### config.mk
export PLATFORM = ihp-sg13g2
export DESIGN_NAME = stopwatch_ctrl_flat
export DESIGN_NICKNAME = d
export VERILOG_FILES = /design/src/rtl/stopwatch_ctrl_if.sv /design/src/rtl/stopwatch_ctrl.sv /design/src/flat_wrapper.sv
export SDC_FILE = /design/constraint.sdc
export NUM_CORES = 1
export LEC_CHECK = 0
export BUFFER_PORTS_ARGS = -buffer_cell sg13g2_buf_1
export CAP_MARGIN = 20
export CORE_MARGIN = 25
export CORE_UTILIZATION = 35
export CTS_CLUSTER_DIAMETER = 50
export DETAILED_ROUTE_END_ITERATION = 6
export GPL_TIMING_DRIVEN = 0
export PLACE_DENSITY = 0.6
export RECOVER_POWER = 100
export REMOVE_ABC_BUFFERS = 1
export SLEW_MARGIN = 30
export SYNTH_ARGS = -nofsm -noshare
export SYNTH_HDL_FRONTEND = slang
export SYNTH_SLANG_ARGS = --single-unit
### constraint.sdc
create_clock -name clk -period 1.6 [get_ports clk]
set_input_delay 0.32 -clock clk [delete_from_list [all_inputs] [get_ports clk]]
set_output_delay 0.32 -clock clk [all_outputs]
set_load 0.1 [all_outputs]
### src/rtl/stopwatch_ctrl_if.sv
// Button levels in, tick/run status and BCD display digits out for stopwatch_ctrl.
// master = button/display side, slave = the controller.
interface stopwatch_ctrl_if;
  localparam int unsigned DIGIT_W = 4;

  logic               start;
  logic               pause;
  logic               clear;
  logic               lap;
  logic               tick_1hz;
  logic               running;
  logic               wrap;
  logic               lap_hold;
  logic [DIGIT_W-1:0] sec_u;
  logic [DIGIT_W-1:0] sec_t;
  logic [DIGIT_W-1:0] min_u;
  logic [DIGIT_W-1:0] min_t;

  modport master (
    output start, pause, clear, lap,
    input  tick_1hz, running, wrap, lap_hold, sec_u, sec_t, min_u, min_t
  );

  modport slave (
    input  start, pause, clear, lap,
    output tick_1hz, running, wrap, lap_hold, sec_u, sec_t, min_u, min_t
  );
endinterface

### src/rtl/stopwatch_ctrl.sv
// Stopwatch sequencer: button event capture, 1 Hz prescaler, run/pause FSM, BCD MM:SS count.
// Define STOPWATCH_LAP_EN to enable the lap/hold display freeze.
module stopwatch_ctrl #(
  parameter int unsigned DIV   = 50000000,
  parameter int unsigned PRE_W = 26
) (
  input  logic            clk,
  input  logic            rst,
  stopwatch_ctrl_if.slave sw
);
  localparam int unsigned DIG_W = 4;
  localparam logic [PRE_W-1:0] PRE_LAST = PRE_W'(DIV - 1);

  typedef enum logic [1:0] {
    ST_IDLE   = 2'b00,
    ST_RUN    = 2'b01,
    ST_PAUSED = 2'b10
  } state_t;

  state_t           r_state;
  logic [PRE_W-1:0] r_pre;
  logic             r_tick;
  logic             r_wrap;
  logic             r_running;
  logic             r_lap_hold;

  logic             r_start_prev, r_pause_prev, r_clear_prev;
  logic             r_start_evt,  r_pause_evt,  r_clear_evt;

  logic [DIG_W-1:0] r_su, r_st, r_mu, r_mt;
  logic [DIG_W-1:0] r_dsu, r_dst, r_dmu, r_dmt;

  logic             w_do_tick;
  logic             w_hold_nxt;
  logic             w_wrap_inc;
  logic [DIG_W-1:0] w_su_inc, w_st_inc, w_mu_inc, w_mt_inc;
  logic [DIG_W-1:0] w_su_nxt, w_st_nxt, w_mu_nxt, w_mt_nxt;

  // Edge history resets high so a button held through reset never fires.
  always_ff @(posedge clk or negedge rst) begin
    if (!rst) begin
      r_start_prev <= 1'b1;
      r_pause_prev <= 1'b1;
      r_clear_prev <= 1'b1;
      r_start_evt  <= 1'b0;
      r_pause_evt  <= 1'b0;
      r_clear_evt  <= 1'b0;
    end else begin
      r_start_prev <= sw.start;
      r_pause_prev <= sw.pause;
      r_clear_prev <= sw.clear;
      r_start_evt  <= sw.start & ~r_start_prev;
      r_pause_evt  <= sw.pause & ~r_pause_prev;
      r_clear_evt  <= sw.clear & ~r_clear_prev;
    end
  end

`ifdef STOPWATCH_LAP_EN
  logic r_lap_prev;
  logic r_lap_evt;
  logic w_lap_toggle;

  always_ff @(posedge clk or negedge rst) begin
    if (!rst) begin
      r_lap_prev <= 1'b1;
      r_lap_evt  <= 1'b0;
    end else begin
      r_lap_prev <= sw.lap;
      r_lap_evt  <= sw.lap & ~r_lap_prev;
    end
  end

  assign w_lap_toggle = r_lap_evt && ((r_state == ST_RUN) || (r_state == ST_PAUSED));
  assign w_hold_nxt   = r_lap_hold ^ w_lap_toggle;
`else
  logic w_lap_unused;
  assign w_lap_unused = sw.lap;
  assign w_hold_nxt   = 1'b0;
`endif

  // A pause event in the terminal-count cycle wins over the tick.
  assign w_do_tick = (r_state == ST_RUN) && !r_clear_evt && !r_pause_evt && (r_pre == PRE_LAST);

  // BCD +1 with ripple carry; wrap flags the 59:59 -> 00:00 rollover.
  always_comb begin
    w_su_inc   = r_su;
    w_st_inc   = r_st;
    w_mu_inc   = r_mu;
    w_mt_inc   = r_mt;
    w_wrap_inc = 1'b0;
    if (r_su == DIG_W'(9)) begin
      w_su_inc = '0;
      if (r_st == DIG_W'(5)) begin
        w_st_inc = '0;
        if (r_mu == DIG_W'(9)) begin
          w_mu_inc = '0;
          if (r_mt == DIG_W'(5)) begin
            w_mt_inc   = '0;
            w_wrap_inc = 1'b1;
          end else begin
            w_mt_inc = r_mt + DIG_W'(1);
          end
        end else begin
          w_mu_inc = r_mu + DIG_W'(1);
        end
      end else begin
        w_st_inc = r_st + DIG_W'(1);
      end
    end else begin
      w_su_inc = r_su + DIG_W'(1);
    end
  end

  assign w_su_nxt = w_do_tick ? w_su_inc : r_su;
  assign w_st_nxt = w_do_tick ? w_st_inc : r_st;
  assign w_mu_nxt = w_do_tick ? w_mu_inc : r_mu;
  assign w_mt_nxt = w_do_tick ? w_mt_inc : r_mt;

  // Run/pause FSM owning the prescaler and the tick/wrap/running outputs.
  always_ff @(posedge clk or negedge rst) begin
    if (!rst) begin
      r_state   <= ST_IDLE;
      r_pre     <= '0;
      r_tick    <= 1'b0;
      r_wrap    <= 1'b0;
      r_running <= 1'b0;
    end else begin
      r_tick <= w_do_tick;
      r_wrap <= w_do_tick & w_wrap_inc;
      if (r_clear_evt) begin
        r_state   <= ST_IDLE;
        r_pre     <= '0;
        r_running <= 1'b0;
      end else begin
        case (r_state)
          ST_IDLE: begin
            if (r_start_evt && !sw.pause) begin
              r_state   <= ST_RUN;
              r_pre     <= '0;
              r_running <= 1'b1;
            end
          end
          ST_RUN: begin
            if (r_pause_evt) begin
              r_state   <= ST_PAUSED;
              r_running <= 1'b0;
            end else if (r_pre == PRE_LAST) begin
              r_pre <= '0;
            end else begin
              r_pre <= r_pre + PRE_W'(1);
            end
          end
          ST_PAUSED: begin
            if (r_start_evt && !r_pause_evt) begin
              r_state   <= ST_RUN;
              r_running <= 1'b1;
            end
          end
          default: begin
            r_state   <= ST_IDLE;
            r_pre     <= '0;
            r_running <= 1'b0;
          end
        endcase
      end
    end
  end

  // Live counters and display copies; the display skips updates while held.
  always_ff @(posedge clk or negedge rst) begin
    if (!rst) begin
      r_su       <= '0;
      r_st       <= '0;
      r_mu       <= '0;
      r_mt       <= '0;
      r_dsu      <= '0;
      r_dst      <= '0;
      r_dmu      <= '0;
      r_dmt      <= '0;
      r_lap_hold <= 1'b0;
    end else if (r_clear_evt) begin
      r_su       <= '0;
      r_st       <= '0;
      r_mu       <= '0;
      r_mt       <= '0;
      r_dsu      <= '0;
      r_dst      <= '0;
      r_dmu      <= '0;
      r_dmt      <= '0;
      r_lap_hold <= 1'b0;
    end else begin
      r_su       <= w_su_nxt;
      r_st       <= w_st_nxt;
      r_mu       <= w_mu_nxt;
      r_mt       <= w_mt_nxt;
      r_lap_hold <= w_hold_nxt;
      if (!w_hold_nxt) begin
        r_dsu <= w_su_nxt;
        r_dst <= w_st_nxt;
        r_dmu <= w_mu_nxt;
        r_dmt <= w_mt_nxt;
      end
    end
  end

  assign sw.tick_1hz = r_tick;
  assign sw.running  = r_running;
  assign sw.wrap     = r_wrap;
  assign sw.lap_hold = r_lap_hold;
  assign sw.sec_u    = r_dsu;
  assign sw.sec_t    = r_dst;
  assign sw.min_u    = r_dmu;
  assign sw.min_t    = r_dmt;
endmodule
### src/flat_wrapper.sv
// flat-port wrapper written by rule: the top's interface ports become plain ports
module stopwatch_ctrl_flat 
#(
  parameter int unsigned DIV   = 50000000,
  parameter int unsigned PRE_W = 26
)
  (clk, rst, sw_start, sw_pause, sw_clear, sw_lap, sw_tick_1hz, sw_running, sw_wrap, sw_lap_hold, sw_sec_u, sw_sec_t, sw_min_u, sw_min_t);
  stopwatch_ctrl_if sw_i ();
  input  logic clk;
  input  logic rst;
  input wire logic [$bits(sw_i.start)-1:0] sw_start;
  input wire logic [$bits(sw_i.pause)-1:0] sw_pause;
  input wire logic [$bits(sw_i.clear)-1:0] sw_clear;
  input wire logic [$bits(sw_i.lap)-1:0] sw_lap;
  output wire logic [$bits(sw_i.tick_1hz)-1:0] sw_tick_1hz;
  output wire logic [$bits(sw_i.running)-1:0] sw_running;
  output wire logic [$bits(sw_i.wrap)-1:0] sw_wrap;
  output wire logic [$bits(sw_i.lap_hold)-1:0] sw_lap_hold;
  output wire logic [$bits(sw_i.sec_u)-1:0] sw_sec_u;
  output wire logic [$bits(sw_i.sec_t)-1:0] sw_sec_t;
  output wire logic [$bits(sw_i.min_u)-1:0] sw_min_u;
  output wire logic [$bits(sw_i.min_t)-1:0] sw_min_t;
  assign sw_i.start = sw_start;
  assign sw_i.pause = sw_pause;
  assign sw_i.clear = sw_clear;
  assign sw_i.lap = sw_lap;
  assign sw_tick_1hz = sw_i.tick_1hz;
  assign sw_running = sw_i.running;
  assign sw_wrap = sw_i.wrap;
  assign sw_lap_hold = sw_i.lap_hold;
  assign sw_sec_u = sw_i.sec_u;
  assign sw_sec_t = sw_i.sec_t;
  assign sw_min_u = sw_i.min_u;
  assign sw_min_t = sw_i.min_t;
  stopwatch_ctrl #(.DIV(DIV), .PRE_W(PRE_W)) u_core (.clk(clk), .rst(rst), .sw(sw_i));
endmodule
==> metrics.md, run 1 <==
| Metric | Value |
|---|---|
| Status | completed |
| Synthesis-stage register bit count | 52 |
| CP Launch Type | flip-flop |
| Max IR drop VDD | 7160 uV |
| Yosys top cell area share | 51.0% |
| Die Wd | 169 um |
| Comb pwr share | 5.4% |
| Clock network fraction of total power | 20.2% |
| Row Count | 31 |
| CP max FO | 8 |
| Max-cap violation count | 0 |
| Starting DRT DRC Count | 71 |
| Clock-pin slew on the worst setup and hold paths | 0.05 ns |
| Tcrit/Tclk final | 93.6% |
| Starting Density | 35.9% |
| Synthesized area | 4990 um^2 |
| Cells after synthesis | 299 |
| Initial antenna violation count | 0 |
| Htree depth | 3 |
| Synth area leaders | dfrbpq_1, nor2_1, xor2_1 |
| Crit end category | flip-flop |
| Largest net degree at the start of global routing | 9 |
| Setup Viol. Count Final | 0 |
| Crit path DAT | 1.62 ns |
| Net switching power | 385 uW |
| DRC | 0 |
| Worst slew pin tran | 0.430 ns |
| Fmax achieved | 668 MHz |
| Max-fanout violation count | 0 |
| Area Growth Syn to Fin | 9.78% |
| HP Class | in2reg |
| RePlAce Congestion | 0.503 |
| Core area | 13900 um^2 |
| RSZ-0062 raised after global routing | true |
| Slew Limit Headroom | 82.8% |
| Final setup skew | 0.00807 ns |
| Final-report max-slew violation count | 0 |
| TAP cells | 0 |
| Post-layout util | 39.4% |
| FILL cells | 874 |
| Drt via density | 6.11 |
| Syn avg cell area | 16.7 um^2 |
| Vias in the first global route | 2184 |
| Final ANT Viol Nets | 0 |
| Leading area contributor after synthesis | dfrbpq_1 |
| Clock sinks | 52 |
| Critical Path RT | 1.73 ns |
| Overall Global Routing Usage | 4.18% |
| Gr ovfl total | 0 |
| Die H | 169 um |
| Drt first pass iters | 4 |
| Cell internal pwr | 2.04 mW |
| Worst skew pair latency | 0.24 ns |
| Cts hold-fix bufs | 0 |
| Number of diodes | 0 |
| Port bufs | 23 |
| Root Buffer | buf_4 |
| Min cycle time layout | 1.50 ns |
| Wire length per cell | 23.9 um |
| Seq/Total Area, Yosys | 51.0% |
| Pleak | 543 nW |
| Sw Ratio | 15.9% |
| Hold Fails Final Rpt | 0 |
| Final nets | 361 |
| DP Wirelength | 6290 um |
| Critical path type | reg2reg |
| Clock buffer depth | 2 |
| Power Density | 443 nW/um^2 |
| Total Wirelength | 8540 um |
| TritonCTS buffer count | 9 |
| Ports | 26 |
| Synth cell types | 36 |
| Share of cells above drive strength 1 | 8.68% |
| WHS | 0.202 ns |
| Ys Warns | 1 |
| Vias | 2181 |
| First-pass GRT wire length | 13600 um |
| Reg power frac | 74.3% |
| CTS tree | done |
| Die ar. | 28700 um^2 |
## layer usage
layer	up-vias	wire length (um)	global-route usage, %
Metal5	-	0	0
Metal4	0	160	0.0315
Metal3	29	3850	6.60
Metal2	974	4530	10.5
Metal1	1178	-	-
## cell type report
cell class,count,area [um^2],area share [%]
sequential,52,2550,46.5
multi-input combinational,221,2270,41.4
timing repair buffer,54,419,7.65
clock buffer,9,131,2.38
inverter,16,87.1,1.59
clock inverter,4,21.8,0.397
tie,1,7.26,0.132
## worst paths after layout
check                                    startpoint                   to  slack, ns  depth (start not counted)
worst max-delay path               u_core.r_pre[25]   u_core.sw.min_t[3]       0.10                          8
worst min-delay path                       sw_start  u_core.r_start_prev       0.20                          2
worst max register to register     u_core.r_pre[25]   u_core.sw.min_t[3]       0.10                          8
worst min register to register  u_core.r_clear_prev   u_core.r_clear_evt       0.26                          1
max in group asynchronous                       rst   u_core.r_clear_evt       0.74                          3
min in group asynchronous                       rst     u_core.r_pre[13]       0.49                          2
## worst max-delay path: stages, from the launching register on
cell and delay, ns:
dfrbpq_1 0.23, nor2b_2 0.12, nand4_1 0.25, nor4_2 0.17
buf_2 0.15, buf_2 0.13, nand4_1 0.14, xnor2_1 0.10
and2_1 0.10
## registers in the layout, indices dropped and copies added, names as in the netlist, 2 cells and up
name and count:
u_core.r_pre 26, u_core.sw.min_u 4, u_core.r_state 2, u_core.sw.sec_u 4, u_core.sw.sec_t 4, u_core.sw.min_t 4
## per-stage QoR
| stage | setup TNS (ns) | worst slack [ns] | power (mW) | cell area [um^2] | cells |
|---|---|---|---|---|---|
| 6_report | 0 | 0.103 | 2.43 | 5480 | 357 |
| 5_1_grt | -0.0459 | -0.0174 | 2.52 | 5480 | 357 |
| 4_1_cts | -0.000842 | -0.000842 | 2.45 | 5390 | 347 |
| 3_5_place_dp | -0.336 | -0.109 | 1.96 | 5210 | 331 |
| 3_3_place_gp | -16.48 | -0.275 | 1.95 | 5070 | 313 |
| 2_1_floorplan | -0.283 | -0.108 | 1.90 | 4910 | 290 |
## synthesized netlist by cell type, drive strengths merged
master and instances:
or4 2, a22oi 1, mux2 1, and3 5, or2 5, nor2 38
nand2b 6, buf 9, a21oi 17, nor4 8, inv 16, nand4 14
and4 3, tielo 1, xor2 17, a21o 5, nand3b 4, and2 10
xnor2 9, nand2 24, nor3 6, dfrbpq 52, o21ai 12, nand3 17
or3 11, nor2b 6
## cells in the final DEF, fill, tap and decap left out, drive strengths merged, types with 8 or more instances in the layout
| cell type | instances |
|---|---|
| a21oi | 17 |
| inv | 20 |
| buf | 63 |
| nand3 | 17 |
| nor4 | 8 |
| dfrbpq | 52 |
| nand4 | 14 |
| xnor2 | 9 |
| nor2 | 38 |
| and2 | 10 |
| nand2 | 24 |
| xor2 | 17 |
| o21ai | 12 |
| or3 | 11 |
## power groups by stage
stage               Combinational [mW]  Clock (mW)  Sequential, mW
finish                           0.132       0.491            1.80
global route                     0.148       0.568            1.80
CTS                              0.133       0.512            1.80
detailed placement               0.132           0            1.83
global placement                 0.113           0            1.84
floorplan                       0.0640           0            1.84
## kinds of logic after synthesis
| group | after synthesis | share of synthesized area [%] |
|---|---|---|
| AND/OR/NAND/NOR | 159 | 30.6 |
| multiplexers | 1 | 0.364 |
| other | 1 | 0.145 |
| flip-flops | 52 | 51.0 |
| buffers and inverters | 25 | 3.42 |
| AO/OA/AOI/OAI | 35 | 6.87 |
| XOR/XNOR | 26 | 7.56 |
## timing repair
action | CTS | global route
pin swaps | 4 | 5
gates resized for setup | 0 | 5
hold endpoints to repair | 0 | 0
setup endpoints to repair | 9 | 13
setup buffers | 3 | 10
(Power assumes the default switching activity.)
==> run 2, diff against run 1 <==
ABC_AREA = 1   (was unset)
PLACE_DENSITY = 0.61   (was 0.6)
==> metrics.md, run 2 <==
| Metric | Value |
|---|---|
| Setup Viol. Count Final | 0 (unchanged) |
| Row Count | 30 (was 31) |
| Root Buffer | buf_4 (unchanged) |
| Status | completed (unchanged) |
| Tcrit/Tclk final | 94.0% (was 93.6%) |
| CP max FO | 5 (was 8) |
| Leading area contributor after synthesis | dfrbpq_1 (unchanged) |
| Max-cap violation count | 0 (unchanged) |
| DP Wirelength | 6570 um (was 6290 um) |
| Max-fanout violation count | 0 (unchanged) |
| Comb pwr share | 23.7% (was 5.4%) |
| Final nets | 401 (was 361) |
| Vias in the first global route | 2300 (was 2184) |
| Cell internal pwr | 2.31 mW (was 2.04 mW) |
| Most used DFF post-synth | dfrbpq_1 (unchanged) |
| Area Growth Syn to Fin | 11.6% (was 9.78%) |
| Final setup skew | 0.00668 ns (was 0.00807 ns) |
| Die Wd | 168 um (was 169 um) |
| RePlAce Congestion | 0.479 (was 0.503) |
| TNS Setup | 0 ns (unchanged) |
| Seq/Total Area, Yosys | 51.9% (was 51.0%) |
| Cells after synthesis | 333 (was 299) |
| Clock buffer depth | 2 (unchanged) |
| Most frequent cells in the layout | inv_1, buf_1, nand2_1 (was dfrbpq_1, buf_1, nor2_1) |
| Power Density | 594 nW/um^2 (was 443 nW/um^2) |
| Fmax achieved | 665 MHz (was 668 MHz) |
| Gr ovfl total | 0 (unchanged) |
| Cts hold-fix bufs | 0 (unchanged) |
| Htree depth | 3 (unchanged) |
| Core area | 13300 um^2 (was 13900 um^2) |
| Yosys top cell area share | 51.9% (was 51.0%) |
| Final-report max-slew violation count | 0 (unchanged) |
| Max IR drop VDD | 11700 uV (was 7160 uV) |
| TritonCTS buffer count | 9 (unchanged) |
| Hold Fails Final Rpt | 0 (unchanged) |
| First-pass GRT wire length | 13900 um (was 13600 um) |
| Synth cell types | 31 (was 36) |
| Most common library cell in the layout ignoring fill and taps | inv_1 (was dfrbpq_1) |
| Worst slew pin tran | 0.440 ns (was 0.430 ns) |
| Ports | 26 (unchanged) |
| Sw Ratio | 28.9% (was 15.9%) |
| Critical Path RT | 1.71 ns (was 1.73 ns) |
| CTS tree | done (unchanged) |
| Port bufs | 23 (unchanged) |
| Most frequent cell after synthesis | inv_1 (was dfrbpq_1) |
| Critical path type | reg2reg (unchanged) |
| Synthesis-stage register bit count | 52 (unchanged) |
| Drt via density | 5.98 (was 6.11) |
| Total Wirelength | 8920 um (was 8540 um) |
| RSZ-0062 raised after global routing | true (unchanged) |
| Vias | 2373 (was 2181) |
| Reg power frac | 60.6% (was 74.3%) |
| Ys Warns | 1 (unchanged) |
| Total power | 3.25 mW (was 2.43 mW) |
| Clock network fraction of total power | 15.7% (was 20.2%) |
| Starting Density | 36.8% (was 35.9%) |
| Min cycle time layout | 1.50 ns (about the same) |
| Syn avg cell area | 14.7 um^2 (was 16.7 um^2) |
| Crit end category | flip-flop (unchanged) |
| Pleak | 507 nW (was 543 nW) |
| Number of diodes | 0 (unchanged) |
| Crit path DAT | 1.62 ns (about the same) |
| Clock-pin slew on the worst setup and hold paths | 0.05 ns (about the same) |
| Starting DRT DRC Count | 104 (was 71) |
| Synth area leaders | dfrbpq_1, nand2_1, inv_1 (was dfrbpq_1, nor2_1, xor2_1) |
| Share of cells above drive strength 1 | 10.6% (was 8.68%) |
| Slew Limit Headroom | 82.5% (was 82.8%) |
| Worst skew pair latency | 0.23 ns (was 0.24 ns) |
| Die ar. | 28400 um^2 (was 28700 um^2) |
| Wire length per cell | 22.5 um (was 23.9 um) |
| Max reg flops | 26 (unchanged) |
| CP Launch Type | flip-flop (unchanged) |
| Commonest cells in the netlist | inv_1, dfrbpq_1, nand2_1 (was dfrbpq_1, nor2_1, nand2_1) |
| DRC | 0 (unchanged) |
| Drt first pass iters | 4 (unchanged) |
| Register bank with the most flops | u_core.r_pre (unchanged) |
| HP Class | in2reg (unchanged) |
| Largest net degree at the start of global routing | 9 (unchanged) |
| Synthesized area | 4900 um^2 (was 4990 um^2) |
| Clock sinks | 52 (unchanged) |
| Overall Global Routing Usage | 4.24% (was 4.18%) |
| Die H | 168 um (was 169 um) |
| Final ANT Viol Nets | 0 (unchanged) |
| Net switching power | 940 uW (was 385 uW) |
| Initial antenna violation count | 0 (unchanged) |
| TAP cells | 0 (unchanged) |
run 2: cell types whose count changed in the layout (fill, tap and decap cells not counted), sizes merged, moves of 4 or more:
cell / previous run / this run
inv: 20 / 62
nand2: 24 / 58
xor2: 17 / 1
nor3: 6 / 18
or3: 11 / 0
and2: 10 / 0
nand4: 14 / 8
a22oi: 1 / 6
and3: 5 / 0
o21ai: 12 / 17
or2: 5 / 1
xnor2: 9 / 5
run 2: logic make-up after synthesis:
kind of cell,synth area share [%]
other cells,0.148
xor+xnor,1.78
flops,51.9
buf+inv,8.03
compound gates,9.24
simple gates,28.9
run 2: power by group through the flow:
stage	Sequential, mW	Clock [mW]	Combinational (mW)
floorplan	2.24	0	0.288
global placement	2.00	0	0.687
detailed placement	2.00	0	0.730
CTS	1.97	0.526	0.755
global route	1.98	0.581	0.837
finish	1.97	0.510	0.772
run 2: repair_timing:
action / 4_1_cts / 5_1_grt
pin swaps: 2 / 5
setup endpoints to repair: 10 / 18
resized for setup: 9 / 10
setup buffers: 3 / 15
cloned: 0 / 0
run 2: final timing paths:
path                                       endpoint  cells after the start                start  slack [ns]
max in group asynchronous       u_core.r_clear_prev                      4                  rst        0.66
worst min-delay path            u_core.r_start_prev                      2             sw_start        0.20
worst max register to register     u_core.r_pre[24]                     11      u_core.r_pre[2]         0.1
worst min register to register   u_core.r_pause_evt                      2  u_core.r_pause_prev        0.26
worst max-delay path               u_core.r_pre[24]                     11      u_core.r_pre[2]         0.1
min in group asynchronous          u_core.r_pre[23]                      3                  rst        0.55
run 2: cell type report:
type                            count  area [um^2]
Inverter                           58          328
Clock inverter                      4         21.8
Tie cell                            1         7.26
Sequential cell                    52         2550
Timing Repair Buffer               56          437
Clock buffer                        9          131
Fill cell                         848         7860
Multi-Input combinational cell    217         1990
run 2: metrics by stage:
stage	utilization, %	area [um^2]	setup slack, ns	instances	hold slack (ns)
after floorplan	-	4840	-0.0553	328	0.239
after global placement	37.5	5000	-0.262	351	0.246
after detailed placement	38.3	5110	-0.345	366	0.247
after CTS	39.9	5320	0.00512	382	0.190
after global routing	41.0	5470	-0.0269	397	0.173
final	41.0	5470	0.0965	397	0.202
run 2: worst max-delay path, cell delays in order (launching register included):
cell and delay [ns]:
dfrbpq_1 0.21, nand2_1 0.06, nor2_1 0.08, nand2_2 0.11, nor2_1 0.13, nand4_1 0.22
inv_1 0.10, nand3_1 0.13, nor2_1 0.11, nand2_1 0.08, xnor2_1 0.10, nor2_1 0.05
run 2: routing by layer:
metal | wire length (um) | track usage, % | up-vias
Metal5 | 7 | 0 | -
Metal4 | 163 | 0 | 2
Metal2 | 4890 | 10.6 | 1079
Metal3 | 3860 | 6.74 | 47
Metal1 | - | - | 1245
